### config.mk
export PLATFORM = asap7
export DESIGN_NAME = req_priority_capture
export DESIGN_NICKNAME = d
export VERILOG_FILES = /design/src/rtl/req_priority_capture.sv
export SDC_FILE = /design/constraint.sdc
export NUM_CORES = 1
export LEC_CHECK = 0
export BUFFER_PORTS_ARGS = -buffer_cell BUFx2_ASAP7_75t_R
export CORE_MARGIN = 1.2
export CORE_UTILIZATION = 35
export CORNER = WC
export CTS_CLUSTER_SIZE = 40
export DETAILED_ROUTE_END_ITERATION = 7
export PLACE_DENSITY = 0.63
export SETUP_SLACK_MARGIN = 5.0
export SLEW_MARGIN = 10
export SYNTH_ARGS = -nofsm -noshare
export SYNTH_HDL_FRONTEND = slang
export SYNTH_SLANG_ARGS = --single-unit
### constraint.sdc
# times in ps, capacitances in fF
create_clock -name clk -period 460 [get_ports clk]
set_input_delay 46 -clock clk [delete_from_list [all_inputs] [get_ports clk]]
set_output_delay 46 -clock clk [all_outputs]
set_load 2 [all_outputs]
### src/rtl/req_priority_capture.sv
// Request capture front end: sticky pending bits served one at a time as a 3-bit code
// with valid/ready handshake. Define REQ_PRIORITY_CAPTURE_ROUND_ROBIN_EN for rotating priority.
module req_priority_capture #(
  parameter int DROP_W = 4
) (
  input  logic              clk,
  input  logic              rst_n,
  input  logic [7:0]        req_in,
  input  logic              out_ready,
  output logic [2:0]        code,
  output logic              out_valid,
  output logic [7:0]        pending,
  output logic [DROP_W-1:0] drop_cnt
);

  typedef enum logic {IDLE, HOLD} state_t;

  state_t            state_q, state_d;
  logic [2:0]        code_q, code_d;
  logic [7:0]        pending_q, pending_d;
  logic [DROP_W-1:0] drop_q, drop_d;

  logic [2:0] start_idx;
  logic [2:0] sel_idx;
  logic [2:0] cand;
  logic       found;
  logic       load;
  logic [7:0] clr_mask;
  logic       drop;

`ifdef REQ_PRIORITY_CAPTURE_ROUND_ROBIN_EN
  logic [2:0] last_idx_q, last_idx_d;

  // Search begins just below the last served index so every line gets a turn.
  assign start_idx  = last_idx_q - 3'd1;
  assign last_idx_d = load ? sel_idx : last_idx_q;

  always_ff @(posedge clk or negedge rst_n) begin
    if (!rst_n) last_idx_q <= 3'd0;
    else        last_idx_q <= last_idx_d;
  end
`else
  assign start_idx = 3'd7;
`endif

  // Downward search with wrap; with start 7 this is plain highest-index-wins.
  always_comb begin
    sel_idx = 3'd0;
    found   = 1'b0;
    cand    = 3'd0;
    for (int i = 0; i < 8; i++) begin
      cand = start_idx - 3'(i);
      if (!found && pending_q[cand]) begin
        sel_idx = cand;
        found   = 1'b1;
      end
    end
  end

  always_comb begin
    state_d = state_q;
    code_d  = code_q;
    load    = 1'b0;
    case (state_q)
      IDLE: begin
        if (pending_q != 8'd0) begin
          load    = 1'b1;
          code_d  = sel_idx;
          state_d = HOLD;
        end
      end
      HOLD: begin
        if (out_ready) begin
          if (pending_q != 8'd0) begin
            load   = 1'b1;
            code_d = sel_idx;
          end else begin
            state_d = IDLE;
          end
        end
      end
      default: state_d = IDLE;
    endcase
  end

  // Set wins over clear, so a re-asserted line stays pending after being served.
  assign clr_mask  = load ? (8'b1 << sel_idx) : 8'd0;
  assign pending_d = (pending_q & ~clr_mask) | req_in;
  assign drop      = |(req_in & pending_q & ~clr_mask);
  assign drop_d    = (drop && (drop_q != {DROP_W{1'b1}})) ? drop_q + DROP_W'(1) : drop_q;

  always_ff @(posedge clk or negedge rst_n) begin
    if (!rst_n) begin
      state_q   <= IDLE;
      code_q    <= 3'd0;
      pending_q <= 8'd0;
      drop_q    <= '0;
    end else begin
      state_q   <= state_d;
      code_q    <= code_d;
      pending_q <= pending_d;
      drop_q    <= drop_d;
    end
  end

  assign code      = code_q;
  assign out_valid = (state_q == HOLD);
  assign pending   = pending_q;
  assign drop_cnt  = drop_q;

endmodule

==> results of run 1 <==
-- worst max-delay path, delay by kind of cell, from the launching register on --
kind | cells | cell delay [ps]
AO/OA/AOI/OAI | 5 | 224
flip-flops | 1 | 117
AND/OR/NAND/NOR | 1 | 71
-- logic make-up after synthesis --
| family | share of synthesized area, % |
|---|---|
| simple gates | 18.0 |
| other cells | 0.330 |
| buf+inv | 9.25 |
| flops | 45.8 |
| compound gates | 26.7 |
-- how the worst max path moves through the flow --
stage                           from           to  depth (start not counted)
after floorplan            out_valid  drop_cnt[1]                          6
after global placement    pending[6]  drop_cnt[1]                          6
after detailed placement  pending[6]  drop_cnt[1]                          6
after CTS                 pending[6]  drop_cnt[1]                          6
after global routing       out_valid  drop_cnt[1]                          6
final                      out_valid  drop_cnt[1]                          6
-- report_power, final --
| group | internal (mW) | total [mW] | switching (mW) |
|---|---|---|---|
| logic | 0.00367 | 0.00883 | 0.00504 |
| registers | 0.0284 | 0.0290 | 0.000551 |
| clock network | 0.0109 | 0.0213 | 0.0103 |
-- cells in the mapped netlist (all sizes together) --
library cell,n,share of area (%)
OR4,1,0.77
NAND2,4,2.6
DFFASRHQN,16,46
NOR2,1,0.66
OR3,1,0.66
AO32,3,2.6
OR2,4,2.6
AND3,2,1.3
OAI21,4,3.5
TIEHI,1,0.33
NOR3,2,2.4
AO21,11,7.3
OA31,2,3.3
AOI21,5,4.4
OA21,2,1.5
AND4,2,1.5
INV,18,5.9
OA211,3,2.6
NAND3,2,2.4
AOI211,1,1.3
BUF,3,3.3
OR5,1,0.88
AND2,3,2.0
-- per-layer routing --
| metal | wire length, um | up-vias | GRT usage [%] |
|---|---|---|---|
| M1 | - | 392 | - |
| M2 | 91 | 542 | 8.24 |
| M3 | 137 | 43 | 9.49 |
| M4 | 16 | 25 | 1.58 |
| M5 | 19 | 0 | 2.84 |
| M6 | 0 | 0 | 0 |
| M7 | 0 | - | 0 |
-- what timing repair did --
action / CTS / global route
hold buffers: 1 / 1
gates resized for setup: 0 / 1
hold endpoints to repair: 16 / 1
setup endpoints to repair: 0 / 2
-- cell type report --
type                            instances  area, um2  share of cell area, %
Multi-Input combinational cell         54       5.92                   33.9
Sequential cell                        16       6.07                   34.7
Tie cell                               16      0.700                   4.00
Inverter                               18      0.787                   4.50
Clock buffer                            4      0.394                   2.25
Tap cell                               44       1.28                   7.34
Timing Repair Buffer                   32       2.33                   13.3
-- registers in the layout, summed over array words and instances (netlist names) --
signal	flops
drop_cnt	4
code	3
pending	8
out_valid	1
==> flow_summary.toml, run 1 <==
[drt]
viasPerCell = 5.45
wl_per_cell_um = 1.43
wl_um = 264
drt-initial-drc-count = 26
vias = 1002
drc = 0
antenna_left = 0
first_pass_iters = 2

[placement]
dp_worst_setup_slack_ps = 15.3
place_area_um2 = 16.9
gp_congestion = 0.494
dp_hpwl_um = 221
placed_cells = 178
io_buffer_count = 26

[global_route]
grt_pass1_vias = 999
grt.total_usage_pct = 4.54
grt_pass1_wl_um = 434
grt_max_degree = 17
grt_overflow = 0

[layout]
fill_cells = 206
drive_above_1_share_pct = 36.4
syn2layout_area_growth_pct = 32.0
layout_common_cells = "35 x BUFx2, 18 x INVx1, 16 x DFFASRHQNx1, 16 x TIEHIx1, 11 x AO21x1"
nets = 152
fin_cells = 184
finish.instance_area_um2 = 17.5
n_antenna_cell = 0
layout_commonest_cell = "BUFx2"
final_core_util_pct = 48.2

[setup_path]
reg2reg_depth = 6
cp_data_arrival_time_ps = 479
path_class = "register to register"
cp_slowest_cell = "DFFASRHQNx1"
critical_path.endpoint_type = "register"
crit_top_cell = "OA211x2"
r2r_end = "drop_cnt[1]"
crit_required_ps = 496
crit_chain = "OA211x2 -> AOI211x1 -> OR4x1 -> OA31x2 -> OA211x2 -> AOI21x1"
timing.rr.start = "out_valid"
critPathLaunchType = "register"
slowest_delay_ps = 117
path_max_fanout = 5
reg2reg_slack_ps = 17

[cts]
h-tree-depth = 1
clock-sinks = 16
numCtsBuffers = 3
cts_tree = "done"
postCtsSetupRepairBufs = 0
cts_max_path_buffers = 2
cts-root-buf = "BUFx2"
clkTransAtPathRegs_ps = 45
insertion_delay_ps = 66

[hold_path]
min_from = "req_in[7]"
hold_path.class = "input pin to register"
holdPathStages = 2
min_to = "pending[7]"

[logic_synthesis]
postSynthAreaPerCell_um2 = 0.144
syn_inst = 92
ys_seq_area_share_pct = 45.8
netlist_area_um2 = 13.2
synth_warnings = 1
yosysUniqueCellTypes = 23
ys_ff_latch = 16

[sta]
finalCritPeriodShare_pct = 96.3
tns_ps = 0
max_clock_freq_ghz = 2.26
worst_hold_slack_ps = 3.70
worstMarginPinSlew_ps = 107
slew_headroom_pct = 66.5
drv_slew = 0
setup_viol = 0
hold_viol_final = 0
setup_ws_ps = 17.2
skew_ps = 5.58
period_minus_slack_ps = 443
grt_setup_unrepaired = "no"

[pwr]
ir_drop_mv = 1.19
p_per_area_nw_per_um2 = 3380
power_mw = 0.0591
power_leakage_nw = 172

[floorplanning]
ios = 27
core_um2 = 36.2
initial_utilization_pct = 36.5
fp.dieArea_um2 = 73.1
row_count = 22
fp.dieH_um = 8.55
die_w_um = 8.55

[run]
maxCapViolCount = 0

[run_status]
status = "complete, no violations"
Note: power is estimated with default switching activity, not from simulation.
==> run 2, diff against run 1 <==
==> constraint.sdc (replaced) <==
# times in ps, capacitances in fF
create_clock -name clk -period 460 [get_ports clk]
set_input_delay 23 -clock clk [delete_from_list [all_inputs] [get_ports clk]]
set_output_delay 23 -clock clk [all_outputs]
set_load 2 [all_outputs]
==> flow_summary.toml, run 2 (same netlist as run 1, synthesis figures left out) <==
[run_status]
status = "complete, no violations"

[hold_path]
hold_path.class = "input pin to register"
min_from = "req_in[6]"
holdPathStages = 3

[layout]
final_core_util_pct = 49.8
fill_cells = 204
finish.instance_area_um2 = 18.1
layout_commonest_cell = "BUFx2"
largest_reg_flops = 8
syn2layout_area_growth_pct = 36.4
nets = 160
n_antenna_cell = 0
drive_above_1_share_pct = 39.9
layout_common_cells = "43 x BUFx2, 18 x INVx1, 16 x DFFASRHQNx1, 16 x TIEHIx1, 11 x AO21x1"

[sta]
slew_headroom_pct = 66.7
grt_setup_unrepaired = "no"
max_clock_freq_ghz = 2.26
hold_viol_final = 0
setup_viol = 0
period_minus_slack_ps = 442
finalCritPeriodShare_pct = 96.0
skew_ps = 5.87
tns_ps = 0
drv_slew = 0
worstMarginPinSlew_ps = 107

[floorplanning]
core_um2 = 36.2
ios = 27
fp.dieH_um = 8.55
row_count = 22
die_w_um = 8.55
fp.dieArea_um2 = 73.1
initial_utilization_pct = 36.5

[global_route]
grt_max_degree = 17
grt_pass1_wl_um = 446
grt_overflow = 0
grt_pass1_vias = 1049
grt.total_usage_pct = 4.64

[cts]
h-tree-depth = 1
numCtsBuffers = 3
cts_max_path_buffers = 2
clock-sinks = 16
cts_tree = "done"
postCtsSetupRepairBufs = 0
insertion_delay_ps = 66
cts-root-buf = "BUFx2"
clkTransAtPathRegs_ps = 45

[placement]
place_area_um2 = 16.9
gp_congestion = 0.494
dp_hpwl_um = 221
io_buffer_count = 26

[pwr]
p_int_mw = 0.0437
p_switching_mw = 0.0161
ir_drop_mv = 1.19
p_clk_share_pct = 35.3
swShare_pct = 26.8
power_leakage_nw = 179
pwr-share-seq_pct = 48.5
pwr-share-comb_pct = 16.2
power_mw = 0.0600
p_per_area_nw_per_um2 = 3320

[drt]
antenna_left = 0
drc = 0
wl_per_cell_um = 1.38
vias = 1029
drt-initial-drc-count = 23
viasPerCell = 5.36
wl_um = 264
first_pass_iters = 3

[setup_path]
critPathLaunchType = "register"
crit_required_ps = 496
timing.rr.start = "out_valid"
cp_data_arrival_time_ps = 478
path_max_fanout = 5
reg2reg_depth = 6
path_class = "register to register"
critical_path.endpoint_type = "register"
startpoint = "out_valid"

[run]
maxCapViolCount = 0
## run 2: cell count changes in the layout (fill, tap and decap cells not counted)
cell | previous run | this run
BUFx2 | 35 | 43
## run 2: cell type report
| class | instances | area, um2 | area share (%) |
|---|---|---|---|
| Tap cell | 44 | 1.28 | 7.10 |
| Multi-Input combinational cell | 54 | 5.92 | 32.8 |
| Tie cell | 16 | 0.700 | 3.87 |
| Sequential cell | 16 | 6.07 | 33.6 |
| Timing Repair Buffer | 40 | 2.92 | 16.1 |
| Inverter | 18 | 0.787 | 4.36 |
| Clock buffer | 4 | 0.394 | 2.18 |
## run 2: metal layers
metal  GRT usage [%]  vias to the layer above  share of wire [%]  wire, um
M5              2.95                        0                8.0        21
M4              1.42                       25                6.4        17
M6                 0                        0                  0         0
M3              9.61                       50                 51       135
M7                 0                        -                  0         0
M1                 -                      408                  -         -
M2              8.68                      546                 34        90
## run 2: worst paths after layout
kind                               end  slack [ps]
max in group asynchronous  drop_cnt[0]         421
hold / removal              pending[6]           5
setup / recovery           drop_cnt[1]          18
setup reg to reg           drop_cnt[1]          18
hold reg to reg                code[1]          83
min in group asynchronous   pending[1]           5
## run 2: through the flow
step | instances | hold slack [ps] | worst slack [ps]
floorplan | 107 | -5.25 | 27.0
CTS | 192 | 3.34 | 9.03
finish | 192 | 4.57 | 18.3
global route | 192 | 2.28 | 6.98
global placement | 178 | 43.8 | 26.3
detailed placement | 178 | 44.6 | 15.3
## run 2: what timing repair did
item / in CTS / in global routing
gates resized for setup: 0 / 1
endpoints found under the setup margin: 0 / 2
endpoints found under the hold margin: 24 / 0
hold buffers: 10 / 0
## run 2: power groups by stage
stage / logic (mW) / registers [mW] / clock network [mW]
global placement: 0.00858 / 0.0299 / 0
detailed placement: 0.00866 / 0.0299 / 0
floorplan: 0.00566 / 0.0299 / 0
CTS: 0.00979 / 0.0290 / 0.0217
global route: 0.0104 / 0.0291 / 0.0225
finish: 0.00972 / 0.0291 / 0.0212
## run 2: critical path, cell delays in order, from the launching register on
cell and delay, ps:
DFFASRHQNx1 116, OA211x2 67, NOR3x1 28, OR4x1 76, OA31x2 47, OA211x2 57, AOI21x1 20
==> run 3, diff against run 2 <==
- clock period: 460 -> 543 ps (I/O delays scaled with it)
==> flow_summary.toml, run 3 (same netlist as run 1, synthesis figures left out) <==
[layout]
n_antenna_cell = 0
largest_reg_flops = 8
layout_commonest_cell = "BUFx2"
fin_cells = 189
fill_cells = 201
final_core_util_pct = 49.2
nets = 157
syn2layout_area_growth_pct = 34.7
finish.instance_area_um2 = 17.8
layout_common_cells = "40 x BUFx2, 18 x INVx1, 16 x DFFASRHQNx1, 16 x TIEHIx1, 11 x AO21x1"
drive_above_1_share_pct = 37.9

[placement]
gp_congestion = 0.477
dp_worst_setup_slack_ps = 77.1
placed_cells = 175
dp_hpwl_um = 221
io_buffer_count = 26
place_area_um2 = 16.7

[sta]
worst_hold_slack_ps = 9.85
period_minus_slack_ps = 472
finalCritPeriodShare_pct = 86.9
skew_ps = 5.73
tns_ps = 0
drv_slew = 0
worstMarginPinSlew_ps = 128
setup_ws_ps = 71.2
slew_headroom_pct = 60.0
setup_viol = 0
grt_setup_unrepaired = "no"
max_clock_freq_ghz = 2.12
hold_viol_final = 0

[floorplanning]
initial_utilization_pct = 36.5
ios = 27
die_w_um = 8.55
fp.dieArea_um2 = 73.1
core_um2 = 36.2
fp.dieH_um = 8.55
row_count = 22

[cts]
cts_resized = 0
cts-root-buf = "BUFx2"
postCtsSetupRepairBufs = 0
clkTransAtPathRegs_ps = 43
insertion_delay_ps = 64
cts_tree = "done"
numCtsBuffers = 3
clock-sinks = 16
h-tree-depth = 1
cts_max_path_buffers = 2

[setup_path]
r2r_end = "drop_cnt[1]"
crit_required_ps = 578
timing.rr.start = "pending[7]"
reg2reg_slack_ps = 71
path_class = "register to register"
cp_data_arrival_time_ps = 507
critical_path.endpoint_type = "register"
path_max_fanout = 8
critPathLaunchType = "register"
reg2reg_depth = 6

[drt]
viasPerCell = 5.39
first_pass_iters = 2
vias = 1018
drc = 0
wl_m2_um = 90
drt-initial-drc-count = 13
wl_um = 263
m4WireLength_um = 22
antenna_left = 0
wl_per_cell_um = 1.39
wl_m3_um = 132

[pwr]
p_per_area_nw_per_um2 = 2820
power_leakage_nw = 173
ir_drop_mv = 0.997
power_mw = 0.0502

[global_route]
m4_usage_pct = 2.12
top_usage_layer = "M3"
grt_use_m3_pct = 9.24
grt_pass1_vias = 986
grt.total_usage_pct = 4.61
grt_overflow = 0
use_m2_pct = 8.89
grt_pass1_wl_um = 438
grt_max_degree = 17

[hold_path]
hold_path.class = "input pin to async pin"

[run_status]
status = "complete, no violations"

[run]
maxCapViolCount = 0
==> run 3: layout make-up <==
cell class,instances,area [um2],area share [%]
Tie cell,16,0.700,3.92
Multi-Input combinational cell,54,5.90,33.1
Tap cell,44,1.28,7.20
Sequential cell,16,6.07,34.0
Clock buffer,4,0.394,2.21
Inverter,18,0.787,4.42
Timing Repair Buffer,37,2.70,15.1
==> run 3: critical path, cell delays in order (launching register included) <==
cell	delay, ps
DFFASRHQNx1	115
AND4x1	106
AOI21x1	38
AO32x1	65
OA31x2	44
OA211x2	57
AOI21x1	19
==> run 3: timing repair <==
action                     CTS  global route
setup endpoints to repair    0             0
hold buffers                10             0
hold endpoints to repair    24             0
==> run 3: power breakdown <==
part           leakage, nW  internal (mW)  switching (mW)  total, mW
sequential            48.0         0.0241        0.000473     0.0246
clock                 6.13        0.00925         0.00816     0.0174
combinational          119        0.00361         0.00447    0.00820
total                  173         0.0370          0.0131     0.0502
==> run 3: worst max-delay path by stage <==
| stage | startpoint | to | slack (ps) | cells past startpoint |
|---|---|---|---|---|
| 3_5_place_dp | pending[7] | drop_cnt[1] | 77 | 6 |
| 5_1_grt | pending[7] | drop_cnt[1] | 57 | 6 |
| 2_1_floorplan | out_valid | drop_cnt[1] | 110 | 6 |
| 6_report | pending[7] | drop_cnt[1] | 71 | 6 |
| 4_1_cts | pending[7] | drop_cnt[1] | 74 | 6 |
| 3_3_place_gp | pending[6] | drop_cnt[1] | 81 | 6 |
==> run 3: per-layer routing <==
layer / vias to the layer above / share of wire, %
M5: 0 / 6.8
M3: 65 / 50
M2: 527 / 34
M6: 0 / 0
M4: 24 / 8.4
M7: - / 0
M1: 402 / -
